--- src/rtl/glitc_intercom_command_decoder.sv ---
// Intercom byte decoder: tracks link lock from legal/illegal byte runs, emits
// registered command pulses, manages the pong request handshake and error statistics.
module glitc_intercom_command_decoder #(
    parameter int LOCK_COUNT    = 16,
    parameter int UNLOCK_ERRORS = 4
) (
    input  logic       clk_i,
    input  logic       rst_i,
    input  logic [7:0] rx_dat_i,
    input  logic       rx_valid_i,
    input  logic       pong_ack_i,
    input  logic       err_clr_i,
    output logic       sync_o,
    output logic       ping_o,
    output logic       pong_o,
    output logic       train_o,
    output logic       err_o,
    output logic       locked_o,
    output logic       pong_req_o,
    output logic       ping_overrun_o,
    output logic [7:0] err_count_o,
    output logic [1:0] state_o
);

    localparam logic [7:0] CODE_SYNC  = 8'h27;
    localparam logic [7:0] CODE_PING  = 8'h07;
    localparam logic [7:0] CODE_PONG  = 8'h17;
    localparam logic [7:0] CODE_TRAIN = 8'hB7;
    localparam logic [7:0] CODE_IDLE  = 8'h9F;
    localparam logic [7:0] LOCK_TGT   = 8'(LOCK_COUNT);
    localparam logic [3:0] UNLOCK_TGT = 4'(UNLOCK_ERRORS);

    typedef enum logic [1:0] {
        HUNT   = 2'd0,
        VERIFY = 2'd1,
        LOCKED = 2'd2
    } state_t;

    state_t     state, state_next;
    logic [7:0] run_cnt, run_cnt_next, run_inc;
    logic [3:0] bad_cnt, bad_cnt_next, bad_inc;
    logic       legal, bad, cmd_ok, ping_hit;

    always_comb begin
        legal = 1'b0;
        case (rx_dat_i)
            CODE_SYNC, CODE_PING, CODE_PONG, CODE_TRAIN, CODE_IDLE: legal = 1'b1;
            default: legal = 1'b0;
        endcase
    end

    assign bad      = rx_valid_i && !legal;
    assign cmd_ok   = rx_valid_i && legal && (state == LOCKED);
    assign ping_hit = cmd_ok && (rx_dat_i == CODE_PING);
    assign run_inc  = run_cnt + 8'd1;
    assign bad_inc  = bad_cnt + 4'd1;
    assign state_o  = state;

    always_ff @(posedge clk_i) begin
        if (rst_i) begin
            state   <= HUNT;
            run_cnt <= '0;
            bad_cnt <= '0;
        end else begin
            state   <= state_next;
            run_cnt <= run_cnt_next;
            bad_cnt <= bad_cnt_next;
        end
    end

    // Only evaluated bytes move the lock machine; idle cycles hold everything.
    always_comb begin
        state_next   = state;
        run_cnt_next = run_cnt;
        bad_cnt_next = bad_cnt;
        if (rx_valid_i) begin
            case (state)
                HUNT: begin
                    if (legal) begin
                        state_next   = VERIFY;
                        run_cnt_next = 8'd1;
                    end
                end
                VERIFY: begin
                    if (legal) begin
                        run_cnt_next = run_inc;
                        if (run_inc == LOCK_TGT) state_next = LOCKED;
                    end else begin
                        state_next   = HUNT;
                        run_cnt_next = '0;
                    end
                end
                LOCKED: begin
                    if (legal) begin
                        bad_cnt_next = '0;
                    end else if (bad_inc == UNLOCK_TGT) begin
                        state_next   = HUNT;
                        run_cnt_next = '0;
                        bad_cnt_next = '0;
                    end else begin
                        bad_cnt_next = bad_inc;
                    end
                end
                default: begin
                    state_next   = HUNT;
                    run_cnt_next = '0;
                    bad_cnt_next = '0;
                end
            endcase
        end
    end

    always_ff @(posedge clk_i) begin
        if (rst_i) begin
            sync_o         <= 1'b0;
            ping_o         <= 1'b0;
            pong_o         <= 1'b0;
            train_o        <= 1'b0;
            err_o          <= 1'b0;
            locked_o       <= 1'b0;
            pong_req_o     <= 1'b0;
            ping_overrun_o <= 1'b0;
            err_count_o    <= '0;
        end else begin
            sync_o   <= cmd_ok && (rx_dat_i == CODE_SYNC);
            ping_o   <= ping_hit;
            pong_o   <= cmd_ok && (rx_dat_i == CODE_PONG);
            train_o  <= cmd_ok && (rx_dat_i == CODE_TRAIN);
            err_o    <= bad;
            locked_o <= (state_next == LOCKED);
            // A fresh ping wins over a coincident ack so the new request is not lost.
            if (ping_hit)        pong_req_o <= 1'b1;
            else if (pong_ack_i) pong_req_o <= 1'b0;
            if (ping_hit && pong_req_o && !pong_ack_i) ping_overrun_o <= 1'b1;
            if (err_clr_i)                        err_count_o <= {7'd0, bad};
            else if (bad && err_count_o != 8'hFF) err_count_o <= err_count_o + 8'd1;
        end
    end

endmodule

--- config.mk ---
export PLATFORM = asap7
export DESIGN_NAME = glitc_intercom_command_decoder
export DESIGN_NICKNAME = d
export VERILOG_FILES = /design/src/rtl/glitc_intercom_command_decoder.sv
export SDC_FILE = /design/constraint.sdc
export NUM_CORES = 1
export LEC_CHECK = 0
export CORE_ASPECT_RATIO = 1.25
export CORE_MARGIN = 2
export CORE_UTILIZATION = 45
export CORNER = TC
export CTS_CLUSTER_DIAMETER = 10
export CTS_CLUSTER_SIZE = 8
export DETAILED_ROUTE_END_ITERATION = 12
export DONT_BUFFER_PORTS = 1
export PLACE_DENSITY_LB_ADDON = 0.12
export SETUP_SLACK_MARGIN = 2.0
export SYNTH_ARGS = -nofsm -noshare
export SYNTH_HDL_FRONTEND = slang
export SYNTH_SLANG_ARGS = --single-unit
--- constraint.sdc ---
# times in ps, capacitances in fF
create_clock -name clk_i -period 268 [get_ports clk_i]
set_clock_uncertainty 5 [all_clocks]
set_input_delay 0 -clock clk_i [delete_from_list [all_inputs] [get_ports clk_i]]
set_output_delay 0 -clock clk_i [all_outputs]
set_load 0.5 [all_outputs]
--- asap7_excerpts/config.mk ---
# From asap7/config.mk (excerpt)
# A value set with ?= is a default, which the design's own settings replace.
export DONT_USE_CELLS          = *x1p*_ASAP7* *xp*_ASAP7*
export DONT_USE_CELLS          += SDF* ICG*
export PLACE_DENSITY ?= 0.60
export MIN_ROUTING_LAYER       ?= M2
export MIN_CLK_ROUTING_LAYER   ?= M4
export MAX_ROUTING_LAYER       ?= M7
--- asap7_excerpts/tech.lef ---
# From asap7/lef/asap7_tech_1x_201209.lef (excerpt)
LAYER M1
  TYPE ROUTING ;
  DIRECTION VERTICAL ;
  PITCH 0.036 ;
  WIDTH 0.018 ;
END M1
LAYER M2
  TYPE ROUTING ;
  DIRECTION HORIZONTAL ;
  WIDTH 0.018 ;
  PITCH 0.045 0.036 ;
END M2
LAYER M3
  TYPE ROUTING ;
  DIRECTION VERTICAL ;
  PITCH 0.036 ;
  WIDTH 0.018 ;
END M3
LAYER M4
  TYPE ROUTING ;
  DIRECTION HORIZONTAL ;
  PITCH 0.048 ;
  WIDTH 0.024 ;
END M4
LAYER M5
  TYPE ROUTING ;
  DIRECTION VERTICAL ;
  PITCH 0.048 ;
  WIDTH 0.024 ;
END M5
LAYER M6
  TYPE ROUTING ;
  DIRECTION HORIZONTAL ;
  PITCH 0.064 ;
  WIDTH 0.032 ;
END M6
LAYER M7
  TYPE ROUTING ;
  DIRECTION VERTICAL ;
  PITCH 0.064 ;
  WIDTH 0.032 ;
  TYPE ROUTING ;
  DIRECTION VERTICAL ;
END M7
# From asap7/lef/asap7sc7p5t_28_R_1x_220121a.lef (excerpt)
SITE asap7sc7p5t
  CLASS CORE ;
  SIZE 0.054 BY 0.270 ;
END asap7sc7p5t
--- asap7_excerpts/setRC.tcl ---
# From asap7/setRC.tcl (excerpt)
# kohm/um and fF/um, for estimates until the routed wires are extracted.
set_layer_rc -layer M2 -resistance 4.62311E-02 -capacitance 1.84542E-01
set_layer_rc -layer M3 -resistance 3.63251E-02 -capacitance 1.53955E-01
set_layer_rc -layer M4 -resistance 2.03083E-02 -capacitance 1.89434E-01
set_layer_rc -layer M5 -resistance 1.93005E-02 -capacitance 1.71593E-01
set_layer_rc -layer M6 -resistance 1.18619E-02 -capacitance 1.76146E-01
set_layer_rc -layer M7 -resistance 1.25311E-02 -capacitance 1.47030E-01
set_wire_rc -signal -resistance 3.23151E-02 -capacitance 1.73323E-01
set_wire_rc -clock -resistance 5.13971E-02 -capacitance 1.44549E-01
--- asap7_excerpts/cells.lib ---
/* Parts of the Liberty data used for synthesis and timing (excerpt, values as in the source). It
   holds, for a selection of cell families, the type with the most total area after synthesis (run
   1). Some cells of the worst setup path after synthesis (run 1) are included. Delay tables are
   given for some arcs of that path. The other tables are samples, cut to their first index points.
   Units and nominal conditions, the same in each file, are given once. Everything else is left out.
   */
/* asap7/lib/NLDM/asap7sc7p5t_INVBUF_RVT_TT_nldm_220122.lib.gz */
library (asap7sc7p5t_INVBUF_RVT_TT_nldm_211120) {
  delay_model : table_lookup;
  capacitive_load_unit (1,ff);
  leakage_power_unit : "1pW";
  time_unit : "1ps";
  voltage_unit : "1V";
  nom_temperature : 25;
  nom_voltage : 0.7;
  operating_conditions (PVT_0P7V_25C) {
    process : 1;
    temperature : 25;
    voltage : 0.7;
  }
  cell (INVx1_ASAP7_75t_R) {
    area : 0.04374;
    leakage_power () {
      value : 51.1588;
    }
    pin (Y) {
      direction : output;
      function : "!A";
      max_capacitance : 46.08;
    }
    pin (A) {
      direction : input;
      capacitance : 0.619928;
      rise_capacitance : 0.619928;
      fall_capacitance : 0.619647;
    }
  }
}
/* asap7/lib/NLDM/asap7sc7p5t_SEQ_RVT_TT_nldm_220123.lib */
library (asap7sc7p5t_SEQ_RVT_TT_nldm_220123) {
  power_lut_template (passive_power_template_7x1) {
    variable_1 : input_transition_time;
  }
  cell (DFFHQNx1_ASAP7_75t_R) {
    area : 0.2916;
    leakage_power () {
      value : 229.737;
    }
    pin (QN) {
      direction : output;
      function : "IQN";
      max_capacitance : 46.08;
    }
    pin (CLK) {
      direction : input;
      capacitance : 0.474736;
      rise_capacitance : 0.474467;
      fall_capacitance : 0.474736;
      internal_power () {
        when : "(!D * !QN)";
        fall_power (passive_power_template_7x1) {
          index_1 ("5, 10, 20");
          values ( \
            "0.573837, 0.570405, 0.564506" \
          );
        }
      }
    }
    pin (D) {
      direction : input;
      capacitance : 0.558822;
      rise_capacitance : 0.558822;
      fall_capacitance : 0.555706;
    }
    ff (IQN,IQNN) {
      clocked_on : "CLK";
      next_state : "!D";
    }
  }
}
/* asap7/lib/NLDM/asap7sc7p5t_SIMPLE_RVT_TT_nldm_211120.lib.gz */
library (asap7sc7p5t_SIMPLE_RVT_TT_nldm_211120) {
  lu_table_template (delay_template_7x7_x1) {
    variable_1 : input_net_transition;
    variable_2 : total_output_net_capacitance;
  }
  power_lut_template (power_template_7x7_x1) {
    variable_1 : input_transition_time;
    variable_2 : total_output_net_capacitance;
  }
  cell (NOR2x1_ASAP7_75t_R) {
    area : 0.08748;
    leakage_power () {
      value : 82.0628;
    }
    pin (Y) {
      direction : output;
      function : "(!A * !B)";
      max_capacitance : 46.08;
      internal_power () {
        related_pin : "B";
        rise_power (power_template_7x7_x1) {
          index_1 ("5, 10, 20");
          index_2 ("0.72, 1.44, 2.88");
          values ( \
            "0.228081, 0.232551, 0.235763", \
            "0.22085, 0.227728, 0.229636", \
            "0.215885, 0.21955, 0.223622" \
          );
        }
      }
    }
    pin (A) {
      direction : input;
      capacitance : 1.00136;
      rise_capacitance : 0.963743;
      fall_capacitance : 1.00136;
    }
    pin (B) {
      direction : input;
      capacitance : 1.01718;
      rise_capacitance : 1.01718;
      fall_capacitance : 1.01471;
    }
  }
  cell (NOR3x1_ASAP7_75t_R) {
    area : 0.16038;
    pin (Y) {
      direction : output;
      function : "(!A * !B * !C)";
      max_capacitance : 46.08;
      timing () {
        related_pin : "B";
        timing_sense : negative_unate;
        timing_type : combinational;
        cell_rise (delay_template_7x7_x1) {
          index_1 ("5, 10, 20, 40, 80, 160, 320");
          index_2 ("0.72, 1.44, 2.88, 5.76, 11.52, 23.04, 46.08");
          values ( \
            "11.2875, 14.1838, 19.8999, 31.2576, 53.916, 99.1976, 189.762", \
            "12.7864, 15.692, 21.4323, 32.8065, 55.4694, 100.753, 191.328", \
            "15.1788, 18.3247, 24.1091, 35.5244, 58.1951, 103.515, 194.078", \
            "18.3293, 22.1281, 28.8839, 40.5982, 63.3694, 108.602, 199.32", \
            "22.2598, 27.163, 35.6285, 49.553, 73.7413, 118.898, 209.783", \
            "26.1314, 32.9944, 44.3119, 62.0796, 91.0274, 139.743, 230.432", \
            "29.1191, 38.4507, 53.9972, 78.1435, 115.479, 173.713, 270.983" \
          );
        }
      }
    }
    pin (A) {
      direction : input;
      capacitance : 1.31584;
      rise_capacitance : 1.31584;
      fall_capacitance : 1.31276;
    }
    pin (B) {
      direction : input;
      capacitance : 1.27821;
      rise_capacitance : 1.22697;
      fall_capacitance : 1.27821;
    }
    pin (C) {
      direction : input;
      capacitance : 1.2352;
      rise_capacitance : 1.17855;
      fall_capacitance : 1.2352;
    }
  }
  cell (OR4x1_ASAP7_75t_R) {
    area : 0.10206;
    pin (Y) {
      direction : output;
      function : "(A) + (B) + (C) + (D)";
      max_capacitance : 46.08;
      timing () {
        related_pin : "D";
        timing_sense : positive_unate;
        timing_type : combinational;
        cell_fall (delay_template_7x7_x1) {
          index_1 ("5, 10, 20, 40, 80, 160, 320");
          index_2 ("0.72, 1.44, 2.88, 5.76, 11.52, 23.04, 46.08");
          values ( \
            "36.674, 40.7448, 47.3437, 58.3922, 78.1093, 115.792, 190.54", \
            "37.6846, 41.7428, 48.3407, 59.393, 79.099, 116.809, 191.546", \
            "39.549, 43.6281, 50.2253, 61.2706, 80.98, 118.685, 193.412", \
            "42.9612, 47.0284, 53.5922, 64.6341, 84.3385, 122.039, 196.768", \
            "47.8582, 52.0525, 58.8766, 70.0989, 89.9795, 127.712, 202.461", \
            "54.7942, 59.236, 66.3184, 77.8726, 98.0583, 136.125, 210.858", \
            "65.7483, 70.5089, 78.165, 90.1969, 110.737, 148.931, 224.166" \
          );
        }
      }
    }
    pin (A) {
      direction : input;
      capacitance : 0.596175;
      rise_capacitance : 0.596175;
      fall_capacitance : 0.592498;
    }
    pin (B) {
      direction : input;
      capacitance : 0.551855;
      rise_capacitance : 0.541074;
      fall_capacitance : 0.551855;
    }
    pin (C) {
      direction : input;
      capacitance : 0.547777;
      rise_capacitance : 0.537029;
      fall_capacitance : 0.547777;
    }
    pin (D) {
      direction : input;
      capacitance : 0.567232;
      rise_capacitance : 0.554792;
      fall_capacitance : 0.567232;
    }
  }
}
Word level (Yosys, flattened, before mapping)
Cells that the tools add are included.
{"block": "word_totals", "regBits": 30, "word_cells": 71, "output_inout_bits": 18}
{"block": "classes", "n_reduce_logical": 20, "n_addsub": 3, "eq_ne": 14, "n_bitwise": 1, "muxes": 20}
{"op": "$mux W8", "n": 4}
{"op": "$pmux W8 S3", "n": 1}
{"op": "$add A8 B1 Y8 const B", "n": 2}
{"op": "$eq A8 B5 Y1 const B", "n": 2}
{"op": "$eq A8 B8 Y1 const B", "n": 2}
{"op": "$mux W2", "n": 6}
{"op": "$logic_and A1 B1 Y1", "n": 10}
{"op": "$eq A8 B3 Y1 const B", "n": 1}
{"op": "$eq A8 B6 Y1 const B", "n": 1}
{"op": "$mux W4", "n": 2}
{"op": "$ne A8 B8 Y1 const B", "n": 1}
{"op": "$pmux W4 S2", "n": 1}
{"op": "$pmux W2 S3", "n": 1}
{"op": "$mux W1", "n": 5}
{"op": "$reduce_or A5 Y1", "n": 1}
{"op": "$add A4 B1 Y4 const B", "n": 1}
{"op": "$eq A2 B2 Y1 const B", "n": 2}
{"op": "$eq A4 B3 Y1 const B", "n": 1}
{"op": "$ne A2 B2 Y1 const B", "n": 2}
{"op": "$reduce_and A4 Y1", "n": 1}
{"op": "$reduce_bool A2 Y1", "n": 2}
{"op": "$reduce_or A2 Y1", "n": 2}
{"op": "$eq A2 B1 Y1 const B", "n": 1}
{"op": "$logic_not A1 Y1", "n": 2}
{"op": "other kinds (4)", "n": 4}

Logic depth before layout (Yosys ltp)
Gate-level depths: netlist (run 1).
{"block": "logic_depth", "word_depth": 8, "ltp_mapped": 7, "ltp_nobuf": 5}

Worst setup path after synthesis (run 1)
Ideal clock, no wire load.
{"block": "synth_timing", "kind": "flip-flop to flip-flop", "from": "register run_cnt[2]", "to": "register locked_o", "stages_incl_launch_ff": 6, "t_required_ps": 242.0, "path_slack_ps": -8.7, "synth_period_minus_slack_ps": 276.7, "arrival_ps": 250.7, "setup_time_ps": 21.0, "path_cell_list": "DFFHQNx1 -> OR4x1 -> OR5x1 -> OR4x1 -> OA211x2 -> NOR3x1"}
{"block": "synth_between", "elab_chain_len": 7}
{"element": "start: declaration", "line": "40", "text": "logic [7:0] run_cnt, run_cnt_next, run_inc;"}
{"element": "start signal: assignment", "line": "66", "text": "run_cnt <= run_cnt_next;"}
{"element": "$add A8 B1 Y8", "line": "55", "text": "assign run_inc = run_cnt + 8'd1;"}
{"element": "$eq A8 B5 Y1", "line": "87", "text": "if (run_inc == LOCK_TGT) state_next = LOCKED;"}
{"element": "$mux W2", "line": "87"}
{"element": "$mux W2", "line": "85", "text": "if (legal) begin"}
{"element": "$pmux W2 S3", "line": "77", "text": "case (state)"}
{"element": "$mux W2", "line": "76", "text": "if (rx_valid_i) begin"}
{"element": "$eq A2 B2 Y1", "line": "130", "text": "locked_o <= (state_next == LOCKED);"}
{"element": "end signal: assignment", "line": "130"}
{"element": "end: declaration", "line": "18", "text": "output logic locked_o,"}
No other way between the ends.
A chain may end at the register's enable or synchronous reset.

Worst setup path after layout (run 1)
Same ends and word-level chain as after synthesis.

Cells and area after synthesis (run 1), for the excerpt's cell types
{"cell": "DFFHQNx1", "n": 30, "total_area_um2": 8.748}
{"cell": "NOR2x1", "n": 21, "total_area_um2": 1.837}
{"cell": "INVx1", "n": 32, "total_area_um2": 1.400}
{"cell": "OR4x1", "n": 4, "total_area_um2": 0.408}
{"cell": "NOR3x1", "n": 2, "total_area_um2": 0.321}
{"cell": "types not in the excerpt (28)", "n": 115, "total_area_um2": 11.999}
{"cell": "all cells", "n": 204, "total_area_um2": 24.713}

Slew, load and delay along the worst setup path after synthesis (run 1)
Ideal clock, no wire load.
{"block": "synth_path_start", "kind": "flip-flop to flip-flop", "launch_clk_at_ps": 0.0}
{"cell": "DFFHQNx1", "arc": "CLK->QN", "edges": "rise->fall", "input_slew_ps": 0.0, "fanout": 5, "load_cap_fF": 3.70, "arc_delay_ps": 60.7, "out_arrival_ps": 60.7}
{"cell": "OR4x1", "arc": "D->Y", "edges": "fall->fall", "input_slew_ps": 40.1, "fanout": 3, "load_cap_fF": 1.63, "arc_delay_ps": 47.9, "out_arrival_ps": 108.6}
{"cell": "OR5x1", "arc": "D->Y", "edges": "fall->fall", "input_slew_ps": 20.7, "fanout": 2, "load_cap_fF": 1.11, "arc_delay_ps": 50.4, "out_arrival_ps": 159.0}
{"cell": "OR4x1", "arc": "D->Y", "edges": "fall->fall", "input_slew_ps": 19.1, "fanout": 1, "load_cap_fF": 0.39, "arc_delay_ps": 37.5, "out_arrival_ps": 196.5}
{"cell": "OA211x2", "arc": "B->Y", "edges": "fall->fall", "input_slew_ps": 12.4, "fanout": 2, "load_cap_fF": 2.29, "arc_delay_ps": 40.0, "out_arrival_ps": 236.5}
{"cell": "NOR3x1", "arc": "B->Y", "edges": "fall->rise", "input_slew_ps": 18.5, "fanout": 1, "load_cap_fF": 0.56, "arc_delay_ps": 14.1, "out_arrival_ps": 250.7}
{"block": "synth_path_end", "arrival_ps": 250.7, "t_required_ps": 242.0, "path_slack_ps": -8.7}

==> key figures, run 1 <==
Run status
  – Status: complete, but fails checks
  – Failing checks: hold timing

Final layout
  – Share of cells above drive strength 1: 0.378
  – Final std cells w/o fill: 330
  – Most frequent cells in the layout: 46 x BUFx2, 32 x INVx1, 30 x DFFHQNx1
  – Area added between synthesis and finish: 27.9%
  – Nets@finish: 282
  – Commonest non-fill, non-tap cell in the layout: BUFx2
  – ANT cells: 0
  – Layout Cell Area excl Fill: 31.6 um^2

Synth
  – Syn Area/Cell: 0.121 um^2
  – Yosys top cell area share: 0.354
  – Sequential-to-total area share from yosys stat: 0.354
  – Ys Warns: 1
  – Yosys top cell by area: DFFHQNx1
  – Synth cell types: 33
  – Cells after Synth: 204
  – Syn_nets: 217
  – Synth area leaders: DFFHQNx1 35%, NOR2x1 7.4%, INVx1 5.7%
  – Synth Register Bits: 30
  – Mapped Area: 24.7 um^2

Pwr
  – Cell Pwr Density: 7980 nW/um^2
  – Worst IR drop on VDD: 1.86 mV
  – Leak Pwr: 30.1 nW

Placement
  – DP HPWL: 401 um
  – Placed cell area: 27.3 um^2
  – Placer Congestion: 0.554
  – Placed cell count: 274
  – Count of buffers from port buffering: 0

CTS
  – CTS tree: built
  – Worst-path clk slew: 29 ps
  – Sink Count: 30
  – Clock buffer count from CTS: 5
  – Post-CTS resize count: 0
  – Clk buf depth: 2
  – H-tree depth: 2
  – Clk Latency, worst-skew pair: 51 ps
  – Root buffer cell: BUFx2

Drt
  – First DRT Iteration DRCs: 39
  – Residual DRC: 0
  – Vias per cell: 6.27
  – Final ANT Viol Nets: 0
  – WL/cell: 1.73 um
  – Pre-antenna DRT Iters: 4
  – Final wirelength: 572 um
  – Vias: 2070

Worst setup path
  – Worst-path fanout max: 2
  – CP endpoint kind: register
  – R2r setup slk: 6 ps
  – Kind of critical path: register to register
  – Critical Path AT: 296 ps
  – Worst R2R End: locked_o$_SDFF_PP0_
  – Worst Setup Start Kind: register
  – Worst R2R Start: run_cnt[2]$_SDFFE_PP0P_
  – Reg2Reg Depth: 5
  – Crit path required time: 302 ps

Floorplanning
  – Boundary Pins: 31
  – Std-Cell Core Area: 52.9 um^2
  – Die X: 10.6 um
  – Die Ht: 12.3 um
  – Row cnt: 30
  – DIE AREA: 131 um^2
  – Starting density of the core: 0.467

Timing
  – Hold WS: -0.501 ps
  – Slew Limit Headroom: 0.762
  – Final Hold Fails: 1
  – Worst-Margin Slew: 76.2 ps
  – Pins Over Slew Limit: 0
  – Final worst path period need: 262 ps
  – RSZ-0062 raised after global routing: true
  – Fmax: 3810 MHz
  – Endpoints failing setup: 0
  – Period utilisation layout: 0.979

Min path
  – HP Class: primary input to register
  – Hold_sp: rx_dat_i[3]
  – Hold worst-path end: ping_overrun_o$_SDFFE_PP0P_
  – Hold Path Depth: 4

Global routing
  – Global-route wire length before repair: 906 um
  – Number of global-route vias before repair: 1959
  – Remaining Overflow, GRT: 0
  – Gr usage total: 0.0531
  – Largest net degree at the start of global routing: 15

Flow run
  – Max-cap violation count: 0
==> synth_stat cells (all sizes together) <==
master and count:
INV 33, DFFHQN 30, NOR2 21, AND3 15, AO21 14, OR3 10, AND2 8, BUF 7
NAND2 7, AO32 6, OA211 6, OAI21 6, OR2 6, AND4 4, OA21 4, OR4 4
OR5 4, AOI21 3, AND5 2, AO211 2, AO221 2, NOR3 2, AO22 1, AOI211 1
AOI221 1, AOI22 1, NAND3 1, OAI22 1, XNOR2 1, XOR2 1
==> power breakdown <==
part           internal, mW  switching, mW
combinational        0.0140         0.0175
clock                0.0392         0.0471
sequential            0.133        0.00106
==> flip-flops by register name (all words and copies together) (netlist names) <==
signal and cells:
pong_o 1, train_o 1, bad_cnt 4, err_o 1, err_count_o 8, run_cnt 8
state_o 2, ping_overrun_o 1, sync_o 1, locked_o 1, pong_req_o 1, ping_o 1
==> stage by stage <==
stage	total power [mW]	utilization	setup TNS (ps)	hold slack [ps]	worst slack (ps)
6_report	0.252	0.597	0	-0.501	5.58
2_1_floorplan	0.162	-	-16.3	-3.15	-6.88
3_5_place_dp	0.162	0.516	0	-7.05	1.93
4_1_cts	0.253	0.587	0	0.767	2.21
3_3_place_gp	0.161	0.516	0	-7.55	4.44
5_1_grt	0.259	0.597	-1.23	1.38	-1.23
==> critical path, stage by stage (launching register included) <==
cell and delay [ps]:
DFFHQNx1 60, OR4x1 45, OR5x1 49, OR4x1 39, OA211x2 40, NOR3x1 12
==> area by class of cell <==
cell class | instances | area (um^2)
Multi-Input combinational cell | 134 | 13.9
Tap cell | 60 | 1.75
Sequential cell | 30 | 8.75
Fill cell | 300 | 21.3
Clock buffer | 8 | 0.714
Inverter | 33 | 1.46
Timing Repair Buffer | 65 | 5.09
==> what timing repair did <==
item,CTS,global route
setup buffers,0,7
pin swaps,0,6
endpoints found under the setup margin,1,10
gates cloned,0,0
hold buffers,42,0
hold endpoints to repair,30,0
==> worst max-delay path by stage <==
stage,slack [ps],cells after the start,from,to
after floorplan,-7,5,run_cnt[1]$_SDFFE_PP0P_,locked_o$_SDFF_PP0_
after global placement,4,5,run_cnt[3]$_SDFFE_PP0P_,locked_o$_SDFF_PP0_
after detailed placement,2,5,run_cnt[3]$_SDFFE_PP0P_,locked_o$_SDFF_PP0_
after CTS,2,5,run_cnt[3]$_SDFFE_PP0P_,locked_o$_SDFF_PP0_
after global routing,-1,5,run_cnt[2]$_SDFFE_PP0P_,locked_o$_SDFF_PP0_
final,6,5,run_cnt[2]$_SDFFE_PP0P_,locked_o$_SDFF_PP0_
==> cells by family after synthesis <==
kind of cell / Yosys count / synth area share
and+or+nand+nor: 84 / 0.319
AOI/OAI and AO/OA: 48 / 0.228
buffers and inverters: 40 / 0.0855
DFF: 30 / 0.354
xor gates and xnor gates: 2 / 0.0136
==> layer usage <==
metal / global-route usage / routed length [um] / vias up
M1: - / - / 839
M2: 0.114 / 220 / 1112
M6: 0 / 0 / 0
M5: 0.0110 / 11 / 0
M4: 0.0209 / 56 / 14
M7: 0 / 0 / -
M3: 0.110 / 285 / 105
Note: power is estimated with default switching activity, not from simulation.
==> run 2: changes to the inputs <==
- HOLD_SLACK_MARGIN: default -> 3.0
==> run 2 against run 1 <==
  * Non-clock buffer count up 3
  * Routed wire length up 0.17%
  * Critical path depth unchanged
  * The run now ends clean
  * Maximum frequency about the same
  * Clock power about the same
  * Via count up 2.1%
  * Sequential power about the same
  * Hold slack better by 7.1 ps
  * First-iteration DRC count up 23%
  * Largest power group unchanged
  * Final cell count up 0.91%
  * Global-route usage down 0.065 points
  * Count of clock-buffer cells in the layout unchanged
==> key figures, run 2 (synthesis results as in run 1) <==
Run status
  – Status: complete, no violations

Floorplanning
  – Boundary Pins: 31
  – Std-Cell Core Area: 52.9 um^2
  – DIE AREA: 131 um^2
  – Die Ht: 12.3 um
  – Starting density of the core: 0.467
  – Row cnt: 30
  – Die X: 10.6 um

Final layout
  – Most frequent cells in the layout: 49 x BUFx2, 32 x INVx1, 30 x DFFHQNx1
  – ANT cells: 0
  – Biggest registers after layout: err_count_o (8), run_cnt (8), bad_cnt (4)
  – Final std cells w/o fill: 333
  – Share of cells above drive strength 1: 0.385
  – Nets@finish: 285
  – Commonest non-fill, non-tap cell in the layout: BUFx2
  – Area added between synthesis and finish: 28.8%
  – Final Core Density: 0.601

CTS
  – Post-CTS resize count: 0
  – Clk buf depth: 2
  – Clock buffer count from CTS: 5
  – CTS tree: built
  – H-tree depth: 2
  – Worst-path clk slew: 31 ps
  – Root buffer cell: BUFx2
  – Sink Count: 30
  – Clk Latency, worst-skew pair: 51 ps

Worst setup path
  – Worst-path fanout max: 2
  – CP top delay family: simple AND/OR/NAND/NOR gates
  – Worst path cell trace: OR4x1 -> OR5x1 -> OR4x1 -> OA211x2 -> NOR3x1
  – Crit-path slowest cell: DFFHQNx1
  – CP endpoint kind: register
  – Kind of critical path: register to register
  – Slowest stage delay, CP: 60 ps
  – Top cell by count, worst path: OR4x1
  – Critical Path AT: 296 ps
  – WP buf/inv: 0
  – Worst Setup Start Kind: register
  – Crit path required time: 302 ps

Pwr
  – Cell Pwr Density: 7970 nW/um^2
  – Pwr Total: 0.254 mW
  – Worst IR drop on VDD: 1.86 mV
  – Leak Pwr: 30.3 nW

Timing
  – Worst-Margin Slew: 73.9 ps
  – Fmax: 3810 MHz
  – RSZ-0062 raised after global routing: true
  – Period utilisation layout: 0.978
  – Final Hold Fails: 0
  – Endpoints failing setup: 0
  – Pins Over Slew Limit: 0
  – Slew Limit Headroom: 0.769
  – Final worst path period need: 262 ps
  – Hold WS: 6.55 ps
  – Final WS setup: 5.82 ps

Drt
  – Final wirelength: 573 um
  – Final ANT Viol Nets: 0
  – M2 WL: 222 um
  – M4 WL: 54 um
  – WL/cell: 1.72 um
  – Vias: 2113
  – Vias per cell: 6.35
  – M3 wire length: 283 um
  – Pre-antenna DRT Iters: 4
  – First DRT Iteration DRCs: 48
  – Residual DRC: 0

Global routing
  – Global-route wire length before repair: 900 um
  – Remaining Overflow, GRT: 0
  – Gr usage total: 0.0525
  – Number of global-route vias before repair: 1951
  – Largest net degree at the start of global routing: 14

Placement
  – Placed cell count: 274
  – Placement Setup Slack: 1.93 ps
  – Placer Congestion: 0.554
  – Count of buffers from port buffering: 0
  – DP HPWL: 401 um

Min path
  – HP Class: primary input to register

Flow run
  – Max-cap violation count: 0
## run 2: final cells by class
type / instances / area [um^2]
sequential: 30 / 8.75
fill: 298 / 21.1
timing repair buffer: 68 / 5.31
inverter: 33 / 1.46
multi-input combinational: 134 / 13.9
clock buffer: 8 / 0.714
tap: 60 / 1.75
## run 2: what timing repair did
action | 4_1_cts | 5_1_grt
setup buffers | 0 | 7
hold endpoints to repair | 30 | 2
pin swaps | 0 | 6
hold buffers | 42 | 3
setup endpoints to repair | 1 | 10
## run 2: per-stage QoR
stage / setup TNS, ps / area [um^2]
3_5_place_dp: 0 / 27.3
3_3_place_gp: 0 / 27.3
2_1_floorplan: -16.3 / 24.7
4_1_cts: 0 / 31.1
5_1_grt: -0.619 / 31.8
6_report: 0 / 31.8
## run 2: worst min-delay path, delay by kind of cell
kind | cells | cell delay (ps)
buf+inv | 2 | 43
compound gates | 2 | 35
## run 2: worst paths after layout
kind	from	endpoint	slack, ps	cells after the start
hold reg to reg	ping_overrun_o$_SDFFE_PP0P_	ping_overrun_o$_SDFFE_PP0P_	49	1
setup reg to reg	run_cnt[2]$_SDFFE_PP0P_	locked_o$_SDFF_PP0_	6	5
setup / recovery	run_cnt[2]$_SDFFE_PP0P_	locked_o$_SDFF_PP0_	6	5
hold / removal	rx_valid_i	bad_cnt[3]$_SDFFE_PP0P_	7	4
## run 2: power by group
group          total [mW]  internal, mW  switching, mW
combinational      0.0328        0.0146         0.0181
sequential          0.134         0.133        0.00106
clock              0.0863        0.0392         0.0471
## run 2: per-layer routing
metal | global-route usage | vias up | share of wire
M1 | - | 845 | -
M2 | 0.114 | 1130 | 0.39
M3 | 0.108 | 120 | 0.49
M4 | 0.0215 | 18 | 0.094
M5 | 0.0110 | 0 | 0.021
M6 | 0 | 0 | 0
M7 | 0 | - | 0
==> run 3: changes to the inputs <==
- CELL_PAD_IN_SITES_DETAIL_PLACEMENT: default -> 1
- CELL_PAD_IN_SITES_GLOBAL_PLACEMENT: default -> 2
- CORE_ASPECT_RATIO: 1.25 -> 0.75
- CORE_UTILIZATION: 45 -> 36
- GPL_ROUTABILITY_DRIVEN: default -> 0
==> run 3 against run 2 <==
  * Total power up 17%
  * First-iteration DRC count shrank 21%
  * Maximum frequency increased by 0.24%
  * Largest power group unchanged
  * Non-clock buffer count fell by 12
  * Via count down 3.4%
  * Register-to-register slack about the same
  * Global-route usage decreased by 0.15 points
  * Largest cell class unchanged
  * Combinational power is essentially flat
  * Count of clock-buffer cells in the layout is the same
  * Final cell count decreased by 6.6%
  * Highest routed layer unchanged
==> key figures, run 3 (synthesis results as in run 1) <==
Floorplanning
  – Starting density of the core: 0.385
  – Std-Cell Core Area: 64.2 um^2
  – Boundary Pins: 31
  – Row cnt: 25
  – Die X: 13.6 um
  – Die Ht: 11.2 um
  – DIE AREA: 152 um^2

Drt
  – Vias per cell: 6.56
  – M2 WL: 250 um
  – Vias: 2041
  – WL/cell: 1.97 um
  – M3 wire length: 289 um
  – Residual DRC: 0
  – First DRT Iteration DRCs: 38
  – Final ANT Viol Nets: 0
  – M4 WL: 51 um
  – Final wirelength: 612 um
  – Pre-antenna DRT Iters: 4

Worst setup path
  – Worst R2R Start: run_cnt[3]$_SDFFE_PP0P_
  – CP endpoint kind: register
  – Crit path required time: 305 ps
  – R2r setup slk: 6 ps
  – Worst-path fanout max: 2
  – Reg2Reg Depth: 5
  – Kind of critical path: register to register
  – Worst Setup Start Kind: register
  – Worst R2R End: locked_o$_SDFF_PP0_
  – Critical Path AT: 298 ps

Global routing
  – Global-route wire length before repair: 994 um
  – Largest net degree at the start of global routing: 17
  – Remaining Overflow, GRT: 0
  – Number of global-route vias before repair: 2061
  – Gr usage total: 0.0509

Timing
  – Hold WS: 5.31 ps
  – Final worst path period need: 262 ps
  – Pins Over Slew Limit: 0
  – Fmax: 3820 MHz
  – Endpoints failing setup: 0
  – RSZ-0062 raised after global routing: true
  – Worst-Margin Slew: 89.8 ps
  – Slew Limit Headroom: 0.719
  – Period utilisation layout: 0.976
  – Final Hold Fails: 0

CTS
  – Clk buf depth: 2
  – Clk Latency, worst-skew pair: 52 ps
  – CTS tree: built
  – Sink Count: 30
  – Clock buffer count from CTS: 5
  – Worst-path clk slew: 32 ps
  – Root buffer cell: BUFx2
  – H-tree depth: 2

Final layout
  – Nets@finish: 273
  – Area added between synthesis and finish: 25.8%
  – Commonest non-fill, non-tap cell in the layout: BUFx2
  – Most frequent cells in the layout: 36 x BUFx2, 31 x INVx1, 30 x DFFHQNx1
  – Share of cells above drive strength 1: 0.360
  – Final Core Density: 0.485
  – ANT cells: 0
  – Fillcell total: 460
  – Final std cells w/o fill: 311
  – Biggest registers after layout: err_count_o (8), run_cnt (8), bad_cnt (4)

Placement
  – DP HPWL: 465 um
  – Placed cell count: 268
  – Count of buffers from port buffering: 0

Run status
  – Status: complete, no violations

Min path
  – Hold Path Depth: 4
  – Hold worst-path end: bad_cnt[0]$_SDFFE_PP0P_
  – Hold_sp: rx_valid_i
  – HP Class: primary input to register

Pwr
  – Worst IR drop on VDD: 3.49 mV
  – Pwr Total: 0.296 mW
  – Cell Pwr Density: 9520 nW/um^2
  – Leak Pwr: 29.6 nW

Flow run
  – Max-cap violation count: 0
run 3: changes by cell type in the layout (fill, tap and decap cells not counted):
cell,before,now
INVx2,1,2
BUFx10,0,1
BUFx2,49,36
INVx1,32,31
BUFx4f,3,1
BUFx24,0,1
BUFx3,24,25
run 3: how the worst max path moves through the flow:
| stage | cells past startpoint | slack [ps] | start | endpoint |
|---|---|---|---|---|
| detailed placement | 5 | 5 | run_cnt[3]$_SDFFE_PP0P_ | locked_o$_SDFF_PP0_ |
| finish | 5 | 6 | run_cnt[3]$_SDFFE_PP0P_ | locked_o$_SDFF_PP0_ |
| CTS | 7 | 5 | state_o[1]$_SDFF_PP0_ | bad_cnt[1]$_SDFFE_PP0P_ |
| global placement | 5 | 9 | run_cnt[3]$_SDFFE_PP0P_ | locked_o$_SDFF_PP0_ |
| floorplan | 5 | -7 | run_cnt[1]$_SDFFE_PP0P_ | locked_o$_SDFF_PP0_ |
| global route | 5 | -1 | run_cnt[3]$_SDFFE_PP0P_ | locked_o$_SDFF_PP0_ |
run 3: area by class of cell:
type | instances | area [um^2] | share of cell area
inverters | 33 | 1.47 | 0.0474
multi-input cells | 134 | 13.9 | 0.445
flip-flops and latches | 30 | 8.75 | 0.281
well taps | 50 | 1.46 | 0.0469
repair buffers | 56 | 4.45 | 0.143
clock buffers | 8 | 1.12 | 0.0361
run 3: through the flow:
stage,setup slack (ps),area [um^2],TNS [ps]
after global routing,-1.14,31.1,-1.14
after detailed placement,4.72,27.4,0
after floorplan,-6.88,24.7,-16.3
after CTS,4.66,30.7,0
after global placement,9.37,27.4,0
final,6.44,31.1,0
run 3: power breakdown:
group	total, mW	internal [mW]	leakage (nW)	switching [mW]
logic	0.0328	0.0143	21.5	0.0184
clock network	0.129	0.0782	1.50	0.0506
registers	0.134	0.133	6.59	0.00109
total	0.296	0.226	29.6	0.0702
run 3: worst max-delay path: stages, from the launching register on:
cell,delay [ps]
DFFHQNx1,59
OR4x1,44
OR5x1,50
OR4x1,39
OA211x2,41
NOR3x1,15
run 3: repair_timing:
action / 4_1_cts / 5_1_grt
setup endpoints to repair: 0 / 7
hold buffers: 31 / 0
resized for setup: 0 / 1
endpoints found under the hold margin: 30 / 0
setup buffers: 0 / 4
run 3: per-layer routing:
| layer | global-route usage | vias to the layer above | part of all wire |
|---|---|---|---|
| M2 | 0.109 | 1106 | 0.41 |
| M7 | 0 | - | 0 |
| M4 | 0.0242 | 25 | 0.083 |
| M6 | 0 | 0 | 0 |
| M1 | - | 821 | - |
| M3 | 0.0999 | 89 | 0.47 |
| M5 | 0.0136 | 0 | 0.034 |
